==> src/rtl/index_sequencer.sv <==
// Purpose : 3-bit index sequencer (mod 8, up/down) that auto-advances on a prescaler tick while running, or steps on a button edge while stopped.
// Latency : idx/adv/wrap update 1 clk after a tick; step_btn rising edge reaches idx after 3 clks (2-flop sync + edge register).
// Backpres: none; step edges seen while running are dropped, never queued.
//
// Ports:
//   i_clk       system clock, rising edge
//   i_rst_n     asynchronous active-low reset
//   i_run       1 = auto-advance on prescaler tick, 0 = stopped (manual stepping)
//   i_dir       0 = increment, 1 = decrement (sampled in the advancing cycle)
//   i_step_btn  asynchronous push-button
//   o_idx       registered current index (drives 3-to-8 decoder)
//   o_adv       one-clock pulse in the cycle o_idx first shows a new value
//   o_wrap      one-clock pulse with o_adv on 7->0 (inc) or 0->7 (dec)
module index_sequencer #(
    parameter int unsigned DIV_MAX = 49999,
    parameter int unsigned DIV_W   = 16
) (
    input  logic       i_clk,
    input  logic       i_rst_n,
    input  logic       i_run,
    input  logic       i_dir,
    input  logic       i_step_btn,
    output logic [2:0] o_idx,
    output logic       o_adv,
    output logic       o_wrap
);

    typedef enum logic {
        ST_STOP = 1'b0,
        ST_RUN  = 1'b1
    } state_t;

    localparam logic [DIV_W-1:0] C_DIV_MAX = DIV_W'(DIV_MAX);

    state_t           r_state;
    state_t           w_state_nxt;
    logic [DIV_W-1:0] r_presc;
    logic [DIV_W-1:0] w_presc_nxt;
    logic             w_tick;

    logic             r_sync1;
    logic             r_sync2;
    logic             r_prev;
    logic             r_step;
    logic             w_step_edge;
    logic             w_step_adv;

    logic             w_adv;
    logic             w_wrap;
    logic [2:0]       w_idx_nxt;
    logic [2:0]       r_idx;
    logic             r_adv;
    logic             r_wrap;

    // State and prescaler register.
    always_ff @(posedge i_clk or negedge i_rst_n) begin
        if (!i_rst_n) begin
            r_state <= ST_STOP;
            r_presc <= '0;
        end else begin
            r_state <= w_state_nxt;
            r_presc <= w_presc_nxt;
        end
    end

    // Prescaler only counts while staying in RUN; any entry into or exit from
    // RUN leaves it at 0, so a restart always waits a full period. A tick that
    // is already raised in the cycle run drops is still honoured.
    always_comb begin
        w_state_nxt = r_state;
        w_presc_nxt = '0;
        w_tick      = 1'b0;
        case (r_state)
            ST_STOP: begin
                if (i_run) begin
                    w_state_nxt = ST_RUN;
                end
            end
            ST_RUN: begin
                w_tick = (r_presc == C_DIV_MAX);
                if (!i_run) begin
                    w_state_nxt = ST_STOP;
                end else if (!w_tick) begin
                    w_presc_nxt = r_presc + DIV_W'(1);
                end
            end
            default: begin
                w_state_nxt = ST_STOP;
            end
        endcase
    end

    // Button synchronizer, previous-value flop and registered edge pulse.
    always_ff @(posedge i_clk or negedge i_rst_n) begin
        if (!i_rst_n) begin
            r_sync1 <= 1'b0;
            r_sync2 <= 1'b0;
            r_prev  <= 1'b0;
            r_step  <= 1'b0;
        end else begin
            r_sync1 <= i_step_btn;
            r_sync2 <= r_sync1;
            r_prev  <= r_sync2;
            r_step  <= w_step_edge;
        end
    end

    assign w_step_edge = r_sync2 & ~r_prev;

    // A step only counts when fully stopped; otherwise it is simply lost.
    assign w_step_adv = r_step & (r_state == ST_STOP) & ~i_run;

    // Tick only exists in RUN and steps only in STOP, so they never collide.
    assign w_adv     = w_tick | w_step_adv;
    assign w_idx_nxt = i_dir ? (r_idx - 3'd1) : (r_idx + 3'd1);
    assign w_wrap    = i_dir ? (r_idx == 3'd0) : (r_idx == 3'd7);

    always_ff @(posedge i_clk or negedge i_rst_n) begin
        if (!i_rst_n) begin
            r_idx  <= 3'd0;
            r_adv  <= 1'b0;
            r_wrap <= 1'b0;
        end else begin
            r_adv  <= w_adv;
            r_wrap <= w_adv & w_wrap;
            if (w_adv) begin
                r_idx <= w_idx_nxt;
            end
        end
    end

    assign o_idx  = r_idx;
    assign o_adv  = r_adv;
    assign o_wrap = r_wrap;

endmodule

==> config.mk <==
export PLATFORM = asap7
export DESIGN_NAME = index_sequencer
export DESIGN_NICKNAME = d
export VERILOG_FILES = /design/src/rtl/index_sequencer.sv
export SDC_FILE = /design/constraint.sdc
export NUM_CORES = 1
export LEC_CHECK = 0
export ABC_AREA = 1
export BUFFER_PORTS_ARGS = -buffer_cell BUFx2_ASAP7_75t_R
export CAP_MARGIN = 10
export CORE_UTILIZATION = 55
export CORNER = BC
export DETAILED_ROUTE_END_ITERATION = 10
export GPL_ROUTABILITY_DRIVEN = 1
export PLACE_DENSITY = 0.78
export SLEW_MARGIN = 30
export SYNTH_ARGS = -nofsm -noshare
export SYNTH_HDL_FRONTEND = slang
export SYNTH_SLANG_ARGS = --single-unit
==> constraint.sdc <==
# times in ps, capacitances in fF
create_clock -name i_clk -period 195 [get_ports i_clk]
set_input_delay 19.5 -clock i_clk [delete_from_list [all_inputs] [get_ports i_clk]]
set_output_delay 19.5 -clock i_clk [all_outputs]
set_load 2 [all_outputs]
**Word level (Yosys, flattened, before mapping)**

Index checks and enable logic that the tools add are counted.

- $lt $le $gt $ge: 0
- Equal/unequal tests: 2
- Reductions and logical operators: 1
- Mux-type cells: 7
- Shift operators: 0
- Add/subtract/negate cells: 3
- Bitwise logic cells: 8
- Divide/modulo/power cells: 0
- $mul: 0

Operators by type and width:

| kind | number |
|---|---|
| 2-to-1 mux 16 bit | 3 |
| adder 16 x 1 -> 16 bit (second input constant) | 1 |
| equality test 16 bit (second input constant) | 1 |
| bitwise AND 1 bit | 4 |
| adder 3 x 1 -> 3 bit (second input constant) | 1 |
| equality test 3 bit (second input constant) | 1 |
| logical NOT 3 bit | 1 |
| 2-to-1 mux 1 bit | 3 |
| 2-to-1 mux 3 bit | 1 |
| NOT 1 bit | 3 |
| subtractor 3 x 1 -> 3 bit (second input constant) | 1 |
| bitwise OR 1 bit | 1 |

- Bits in registers: 26
- Output and inout bits: 5
- Memory bits (read-only): 0
- Logic and storage cells: 30
- Memories: 0
- Input port bits: 5
- Bits in latches: 0
- Memory bits (writable): 0

**Logic depth before layout (Yosys ltp)**

Gate-level depths: netlist (run 1).

- Depth in word-level cells: 5
- Mapped depth: 9
- Depth with buffers taken out: 7

**Worst setup path before layout (run 1)**

No wires, ideal clock.

- Path type: reg2reg
- From: register r_presc[8]
- To: register r_presc[11]
- Library setup time: 15.1 ps
- Arrival time: 182.9 ps
- Data required time: 179.9 ps
- Path slack: -3.0 ps
- Period minus slack after synthesis: 198.0 ps
- Path buffers: 1
- Cell stages (with the launch flop): 8
- Cell sequence: DFFASRHQNx1 > NOR2x2 > NAND2x1 > NOR2x1 > AOI21x1 > NAND2x2 > BUFx12f > AOI21x1

- Word-level cells in the longest chain between the ends: 4
- Elaborated cells on any way between the ends: 5
- Classes of those cells: 1 x add/sub; 1 x eq/ne; 3 x mux

Ends and longest elaborated chain:

| item | line | RTL |
|---|---|---|
| start: declaration | 37 | `logic [DIV_W-1:0] r_presc;` |
| start signal: assignment | 62 | `r_presc <= w_presc_nxt;` |
| adder 16 x 1 -> 16 bit / equality test 16 bit (equally long branches) | 84, 80 |  |
| 2-to-1 mux 16 bit * | 83 | `end else if (!w_tick) begin` |
| 2-to-1 mux 16 bit * | 81 | `if (!i_run) begin` |
| 2-to-1 mux 16 bit * | 73 | `case (r_state)` |
| net w_presc_nxt[11] | 38 | `logic [DIV_W-1:0] w_presc_nxt;` |

The timed path passes the listed nets; every way through them passes the cells marked *.
A chain may end at the register's enable or synchronous reset.

**Final worst setup path (run 1)**

- From: register r_presc[0]
- To: register r_presc[15]

The elaborated chain is that of the path after synthesis.

==> out/results.txt, run 1 <==
Mapped Cells = 166
Pins Over Slew Limit = 0
IO Pins = 10
Final Core Density = 0.6848
WL/cell = 1.227 um
total gr overflow = 0
hold crit path type = in -> reg
crit-path max cell delay = 56 ps
Clock power frac = 0.222
Synth cell types = 24
Tcrit/Tclk final = 0.9690
total track usage = 0.05841
Clock Sinks = 26
Yosys reg bits = 26
Max clock buf depth = 2
Final Wtd Congestion = 0.5269
Fmax = 5292 MHz
Comb pwr share = 0.345
register area share after synthesis = 0.4092
most common cell after layout, fill and taps aside = INVx1
Die H = 8.617 um
placed cell area = 27.45 um^2
drt total wl = 335 um
Setup TNS Final = 0 ps
# rows = 24
largest net degree at the start of global routing = 27
worst-skew pair later-pin latency = 38 ps
yosys warns = 1
PnR worst setup slack = 6.047 ps
Die ar. = 74.25 um^2
CTS tree = done
DRC = 0
clock slew at reported path FFs = 33 ps
Max-slew headroom = 0.7410
initial core utilization = 0.5642
first-pass GRT wire length = 562 um
final setup fails = 0
area of the core = 42.69 um^2
post-route ant nets = 0
Layout area overhead = 21.37%
nets = 231
Die Wd = 8.617 um
final instance area = 29.23 um^2
Avg Inst Size Synth = 0.1451 um^2
share of power burned in registers = 0.433
Sw Share = 0.3981
placement-stage worst setup slack = 7.608 ps
Startpoint Class = flop
DP HPWL = 264.9 um
Lkg Pwr = 13.49 nW
Critical Path Slowest Stage Cell = DFFASRHQNx1
drt via density = 5.264
most frequent cells in the layout = INVx1 (27), NOR2x1 (26), NAND2x1 (26), DFFASRHQNx1 (26), TIEHIx1 (26)
worst path cell trace = NOR2x2, NAND2x2, NOR2x2, AOI21x1, NAND2x2, BUFx6f, NOR3x1
internal power = 233.6 uW
drt pass-1 iters = 3
outcome = complete, no violations
pwr dens = 13280 nW/um^2
CP max FO = 9
# diodes = 0
htree depth = 1
CP endpoint kind = flop
max cap viols = 0
Crit Path Category = reg -> reg
crit path DAT = 213 ps
I/O Buffers = 9
Worst-Margin Slew = 82.88 ps
Setup Skew = 3.477 ps
Hold Vio Cnt, Final = 0
minimum clock period = 189.0 ps
Crit path required time = 219 ps
Iter 0 DRT Violations = 18
area occupied by multi-input gates = 12.57 um^2
mapped cell area = 24.09 um^2
vias = 1437
Register Area = 9.856 um^2
vias in the first global route = 1320
TritonCTS Buffers = 3
Root Buffer = BUFx2
maximum vdd drop = 2.948 mV
share of cells above drive strength 1 = 0.2800
flop2flop setup slack = 6 ps
hold slack = 10.92 ps
sw power = 154.5 uW
FILL cells = 217
[synth_stat cells]
cell type / count / area share
INVx1: 27 / 0.049
DFFASRHQNx1: 26 / 0.41
NAND2x1: 26 / 0.094
NOR2x1: 26 / 0.094
AOI21x1: 8 / 0.039
NAND3x1: 8 / 0.053
NOR2x2: 8 / 0.048
NOR3x1: 5 / 0.033
OAI21x1: 5 / 0.024
XOR2x2: 5 / 0.033
AND2x2: 3 / 0.011
AO21x1: 3 / 0.011
NOR3x2: 3 / 0.036
AND3x1: 2 / 0.0073
NAND2x2: 2 / 0.012
AND4x1: 1 / 0.0042
BUFx12f: 1 / 0.011
BUFx2: 1 / 0.0030
BUFx6f: 1 / 0.0061
INVx4: 1 / 0.0036
OA21x2: 1 / 0.0042
OR2x2: 1 / 0.0036
TIEHIx1: 1 / 0.0018
XNOR2x2: 1 / 0.0067
[sequential cells by signal (all words and copies together), names as in the netlist]
name,cells
r_state,1
o_wrap,1
o_adv,1
r_sync2,1
r_step,1
r_prev,1
r_presc,16
r_sync1,1
o_idx,3
[routing by layer]
layer | wire [um] | GRT usage | up-vias | part of all wire
M5 | 8 | 0.02223 | 0 | 0.024
M2 | 127 | 0.1340 | 773 | 0.38
M4 | 22 | 0.01415 | 9 | 0.066
M7 | 0 | 0 | - | 0
M3 | 176 | 0.1152 | 65 | 0.53
M6 | 0 | 0 | 0 | 0
M1 | - | - | 590 | -
[power by group through the flow]
stage / logic, mW / clock network (mW) / registers (mW)
after CTS: 0.128 / 0.0874 / 0.168
after detailed placement: 0.125 / 0 / 0.173
after global routing: 0.140 / 0.0924 / 0.170
after global placement: 0.124 / 0 / 0.172
final: 0.134 / 0.0861 / 0.168
after floorplan: 0.107 / 0 / 0.167
[kinds of logic after synthesis]
group / count (synthesis) / share of synthesized area
simple gates: 85 / 0.3983
buf+inv: 31 / 0.07264
flops: 26 / 0.4092
compound gates: 17 / 0.07809
xor+xnor: 6 / 0.03995
other cells: 1 / 0.001816
[layout make-up]
| class | instances | share of cell area |
|---|---|---|
| inverters | 28 | 0.04339 |
| flip-flops and latches | 26 | 0.3372 |
| multi-input cells | 108 | 0.4299 |
| clock buffers | 3 | 0.007481 |
| repair buffers | 33 | 0.09277 |
| tie cells | 26 | 0.03890 |
| clock inverters | 1 | 0.002494 |
| well taps | 48 | 0.04788 |
[worst paths after layout]
check | startpoint | end | cells after the start
hold reg to reg | r_sync1$_DFF_PN0_ | r_sync2$_DFF_PN0_ | 1
setup / recovery | r_presc[0]$_DFF_PN0_ | r_presc[15]$_DFF_PN0_ | 7
hold / removal | i_run | r_presc[0]$_DFF_PN0_ | 3
min in group asynchronous | i_rst_n | o_wrap$_DFF_PN0_ | 3
setup reg to reg | r_presc[0]$_DFF_PN0_ | r_presc[15]$_DFF_PN0_ | 7
max in group asynchronous | i_rst_n | r_presc[4]$_DFF_PN0_ | 3
[through the flow]
stage,cells,total power [mW]
after floorplan,191,0.2745
after global placement,253,0.2957
after detailed placement,253,0.2978
after CTS,262,0.3837
after global routing,273,0.4024
final,273,0.3881
[repair_timing]
| action | CTS | global route |
|---|---|---|
| hold buffers | 5 | 2 |
| setup buffers | 0 | 9 |
| resized for setup | 0 | 1 |
| endpoints found under the hold margin | 29 | 4 |
| setup endpoints to repair | 0 | 10 |
[worst max-delay path, delay by kind of cell (launching register included)]
| family | cells | cell delay [ps] |
|---|---|---|
| flip-flops | 1 | 56 |
| buffers and inverters | 1 | 20 |
| AO/OA/AOI/OAI | 1 | 15 |
| AND/OR/NAND/NOR | 5 | 79 |
(Power assumes the default switching activity.)
==> inputs of run 2 (changes only) <==
- CTS_BUF_LIST: unset -> BUFx4_ASAP7_75t_R BUFx8_ASAP7_75t_R BUFx16f_ASAP7_75t_R
==> run 2 against run 1 <==
Effect of this change: the flow now finishes with violations (hold timing); sequential cell count is the same; sequential power about the same; worst hold slack worse by 12 ps; sequential share of layout area rose by 0.12 points; critical path depth unchanged; via count down 0.97%; first-iteration DRC count increased by 39%; maximum frequency shrank 0.45%; total power increased by 3.7%; clock-buffer cell count unchanged; largest power group unchanged.
==> out/results.txt, run 2 (same netlist as run 1, synthesis figures left out) <==
Pins Over Slew Limit = 0
drt total wl = 329 um
CTS tree = done
# diodes = 0
Final Wtd Congestion = 0.5269
final instance area = 29.13 um^2
minimum clock period = 189.8 ps
Fmax = 5268 MHz
Iter 0 DRT Violations = 25
maximum vdd drop = 3.140 mV
Crit Path Category = reg -> reg
WL/cell = 1.219 um
I/O Buffers = 9
Crit path required time = 223 ps
Worst-Margin Slew = 83.24 ps
Setup Skew = 2.616 ps
hold crit path type = in -> async
largest net degree at the start of global routing = 27
share of cells above drive strength 1 = 0.2703
initial core utilization = 0.5642
Die Wd = 8.617 um
Biggest register = r_presc
first-pass GRT wire length = 560 um
final cell count without fillers = 270
Die H = 8.617 um
Hold Vio Cnt, Final = 2
total track usage = 0.05764
Layout area overhead = 20.94%
most common cell after layout, fill and taps aside = INVx1
Largest register FFs = 16
Post-Place Cells = 253
CP max FO = 9
nets = 228
DRC = 0
crit path DAT = 218 ps
CP endpoint kind = flop
DP HPWL = 264.9 um
Startpoint Class = flop
Clock Sinks = 26
failing checks = hold timing
IO Pins = 10
most frequent cells in the layout = INVx1 (27), NOR2x1 (26), NAND2x1 (26), DFFASRHQNx1 (26), TIEHIx1 (26)
clock slew at reported path FFs = 21 ps
drt pass-1 iters = 3
pwr dens = 13810 nW/um^2
htree depth = 1
vias in the first global route = 1321
Tcrit/Tclk final = 0.9734
worst-skew pair later-pin latency = 41 ps
total gr overflow = 0
total power = 402.4 uW
TritonCTS Buffers = 3
drt via density = 5.270
outcome = finished, violations left
# rows = 24
post-route ant nets = 0
Root Buffer = BUFx4
area of the core = 42.69 um^2
Lkg Pwr = 13.45 nW
max cap viols = 0
hold slack = -1.114 ps
Die ar. = 74.25 um^2
final setup fails = 0
vias = 1423
Max-slew headroom = 0.7399
placed cell area = 27.45 um^2
Max clock buf depth = 2
[run 2: changes by cell type in the layout (fill, tap and decap cells not counted), sizes merged]
cell,delta
BUF,-3
[run 2: power breakdown]
part           internal [mW]  leakage [nW]  switching, mW  total, mW
Combinational         0.0603          10.4         0.0722      0.133
Clock                 0.0401         0.277         0.0616      0.102
Sequential             0.148          2.74         0.0200      0.168
Total                  0.249          13.5          0.154      0.402
[run 2: worst paths after layout]
path,start,end,slack (ps),depth (start not counted)
hold / removal,i_rst_n,o_wrap$_DFF_PN0_,-1,2
min in group i_clk,i_run,r_presc[0]$_DFF_PN0_,10,3
setup reg to reg,r_presc[0]$_DFF_PN0_,r_presc[6]$_DFF_PN0_,5,7
setup / recovery,r_presc[0]$_DFF_PN0_,r_presc[6]$_DFF_PN0_,5,7
hold reg to reg,r_sync1$_DFF_PN0_,r_sync2$_DFF_PN0_,32,1
max in group asynchronous,i_rst_n,r_presc[4]$_DFF_PN0_,178,2
[run 2: final cells by class]
| class | count | area [um^2] |
|---|---|---|
| Tie cell | 26 | 1.137 |
| Clock inverter | 1 | 0.07290 |
| Timing Repair Buffer | 30 | 2.522 |
| Inverter | 28 | 1.268 |
| Clock buffer | 3 | 0.3062 |
| Fill cell | 215 | 13.56 |
| Sequential cell | 26 | 9.856 |
| Multi-Input combinational cell | 108 | 12.57 |
| Tap cell | 48 | 1.400 |
[run 2: metrics by stage]
step                      setup TNS [ps]  setup slack (ps)  utilization
final                                  0             5.190       0.6824
after detailed placement               0             7.608       0.6431
after floorplan                        0            0.9347            -
after global placement                 0             11.61       0.6431
after global routing              -3.736            -2.220       0.6824
after CTS                              0             4.348       0.6622
[run 2: repair_timing]
item / 4_1_cts / 5_1_grt
hold buffers: 6 / 0
setup endpoints to repair: 0 / 6
setup buffers: 0 / 7
hold endpoints to repair: 29 / 0
gates resized for setup: 0 / 1
[run 2: layer usage]
metal / part of all wire / wire [um] / vias to the layer above / track usage
M2: 0.39 / 127 / 778 / 0.1340
M6: 0 / 0 / 0 / 0
M7: 0 / 0 / - / 0
M4: 0.067 / 22 / 9 / 0.01415
M3: 0.52 / 171 / 52 / 0.1156
M5: 0.021 / 7 / 0 / 0.01710
M1: - / - / 584 / -
[run 2: worst max-delay path, cell delays in order, from the launching register on]
cell and delay (ps):
DFFASRHQNx1 54, NOR2x2 18, NAND2x2 24, NOR2x2 12, AOI21x1 15, NAND2x2 19
BUFx3 23, NOR3x2 8
==> inputs of run 3 (changes only) <==
- CELL_PAD_IN_SITES_DETAIL_PLACEMENT: unset -> 0
- CELL_PAD_IN_SITES_GLOBAL_PLACEMENT: unset -> 1
- CORE_UTILIZATION: 55 -> 45
- PLACE_DENSITY: 0.78 -> unset
- PLACE_DENSITY_LB_ADDON: unset -> 0.1
==> run 3 against run 2 <==
Effect of this change: critical path type unchanged; the flow still finishes with violations (hold timing); clock power is essentially flat; worst hold slack lost 1.9 ps; first-iteration DRC count shrank 56%; critical path depth shrank 1; global-route usage shrank 0.35 points; critical endpoint is now r_presc[9]$_DFF_PN0_; setup slack gained 8.8 ps; highest routed layer unchanged; sequential share of layout area grew 0.15 points.
==> out/results.txt, run 3 (same netlist as run 1, synthesis figures left out) <==
Startpoint Class = flop
total track usage = 0.05416
most used routing layer = M2
drt total wl = 343 um
CP max FO = 6
Final Core Density = 0.5667
failing checks = hold timing
Max clock buf depth = 2
WL M2 = 145 um
Sw Share = 0.3848
Lkg Pwr = 13.49 nW
final instance area = 29.00 um^2
Post-Place Cells = 262
post-route ant nets = 0
Crit path required time = 223 ps
outcome = finished, violations left
share of cells above drive strength 1 = 0.2591
Layout area overhead = 20.40%
Largest register FFs = 16
Root Buffer = BUFx4
Biggest register = r_presc
hold slack = -2.971 ps
final cell count without fillers = 272
total gr overflow = 0
internal power = 246.2 uW
Critical Path Slowest Stage Cell = DFFASRHQNx1
Setup Fix Bufs, Post-CTS = 0
CTS tree = done
Fmax = 5524 MHz
initial core utilization = 0.4707
cts repair resizes = 0
# diodes = 0
Clock Sinks = 26
Setup TNS Final = 0 ps
drt via density = 5.103
nets = 226
Crit Path Category = reg -> reg
Setup Skew = 2.391 ps
Comb pwr share = 0.323
sw power = 154.0 uW
IO Pins = 10
hold crit path type = in -> async
I/O Buffers = 9
Reg2Reg Depth = 6
Die H = 9.316 um
Hold Vio Cnt, Final = 2
Iter 0 DRT Violations = 11
Final Wtd Congestion = 0.5305
TritonCTS Buffers = 3
vias in the first global route = 1432
share of power burned in registers = 0.420
minimum clock period = 181.0 ps
Die ar. = 86.79 um^2
Max-slew headroom = 0.7218
largest net degree at the start of global routing = 27
vias = 1388
Clock power frac = 0.257
Routed M4 length = 15 um
final setup fails = 0
DRC = 0
CP Capture Point = r_presc[9]$_DFF_PN0_
most common cell after layout, fill and taps aside = INVx1
pwr dens = 13800 nW/um^2
Worst-Margin Slew = 89.02 ps
max cap viols = 0
worst-skew pair later-pin latency = 41 ps
DP HPWL = 286.3 um
CP endpoint kind = flop
M3 routed WL = 174 um
Tcrit/Tclk final = 0.9283
crit path DAT = 209 ps
first-pass GRT wire length = 611 um
maximum vdd drop = 4.698 mV
drt pass-1 iters = 2
RSZ-0062 raised after global routing = false
Pins Over Slew Limit = 0
area of the core = 51.18 um^2
total power = 400.3 uW
placement-stage worst setup slack = 17.41 ps
PnR worst setup slack = 13.98 ps
R2R Path End = r_presc[9]$_DFF_PN0_
htree depth = 1
crit-path max cell delay = 53 ps
Die Wd = 9.316 um
# rows = 26
worst path cell trace = NOR2x2, NAND2x2, NOR3x1, BUFx6f, AO21x1, AOI21x1
most frequent cells in the layout = INVx1 (27), NOR2x1 (26), NAND2x1 (26), DFFASRHQNx1 (26), TIEHIx1 (26)
crit path from = r_presc[0]$_DFF_PN0_
flop2flop setup slack = 14 ps
M3 Track Usage GR = 0.1093
placed cell area = 28.18 um^2
post-cts hold buffer count = 6
clock slew at reported path FFs = 21 ps
M2 Track Usage GR = 0.1266
grt M4 use = 0.01313
FF-to-FF Start = r_presc[0]$_DFF_PN0_
WL/cell = 1.261 um
-- run 3: cell count changes in the layout (fill, tap and decap cells not counted), sizes merged --
cell	previous run	this run
BUF	33	31
-- run 3: metal layers --
metal  share of wire  up-vias
M6                 0        0
M4             0.044        9
M2              0.42      763
M5             0.020        0
M7                 0        -
M3              0.51       35
M1                 -      581
-- run 3: worst min path at each step --
| stage | startpoint | endpoint | slack, ps | cells past startpoint |
|---|---|---|---|---|
| floorplan | i_rst_n | o_adv$_DFF_PN0_ | 3 | 0 |
| global placement | i_step_btn | r_sync1$_DFF_PN0_ | 21 | 1 |
| detailed placement | i_step_btn | r_sync1$_DFF_PN0_ | 21 | 1 |
| CTS | i_rst_n | o_wrap$_DFF_PN0_ | 0.9 | 2 |
| global route | i_rst_n | o_wrap$_DFF_PN0_ | 0.9 | 2 |
| finish | i_rst_n | o_wrap$_DFF_PN0_ | -3 | 2 |
-- run 3: cell type report --
type	instances	area, um^2
Fill cell	284	22.18
Clock inverter	1	0.07290
Tie cell	26	1.137
Tap cell	52	1.516
Timing Repair Buffer	28	2.406
Inverter	28	1.268
Multi-Input combinational cell	108	12.44
Sequential cell	26	9.856
Clock buffer	3	0.3062
-- run 3: critical path: cells and delay by family, from the launching register on --
| kind | cells | cell delay, ps |
|---|---|---|
| and+or+nand+nor | 3 | 62 |
| DFF | 1 | 53 |
| AOI/OAI and AO/OA | 2 | 26 |
| buffers and inverters | 1 | 24 |
-- run 3: power by group through the flow --
stage	Clock, mW	Sequential (mW)	Combinational [mW]
6_report	0.103	0.168	0.129
5_1_grt	0.110	0.170	0.136
4_1_cts	0.105	0.169	0.130
3_5_place_dp	0	0.173	0.127
3_3_place_gp	0	0.172	0.126
2_1_floorplan	0	0.167	0.107
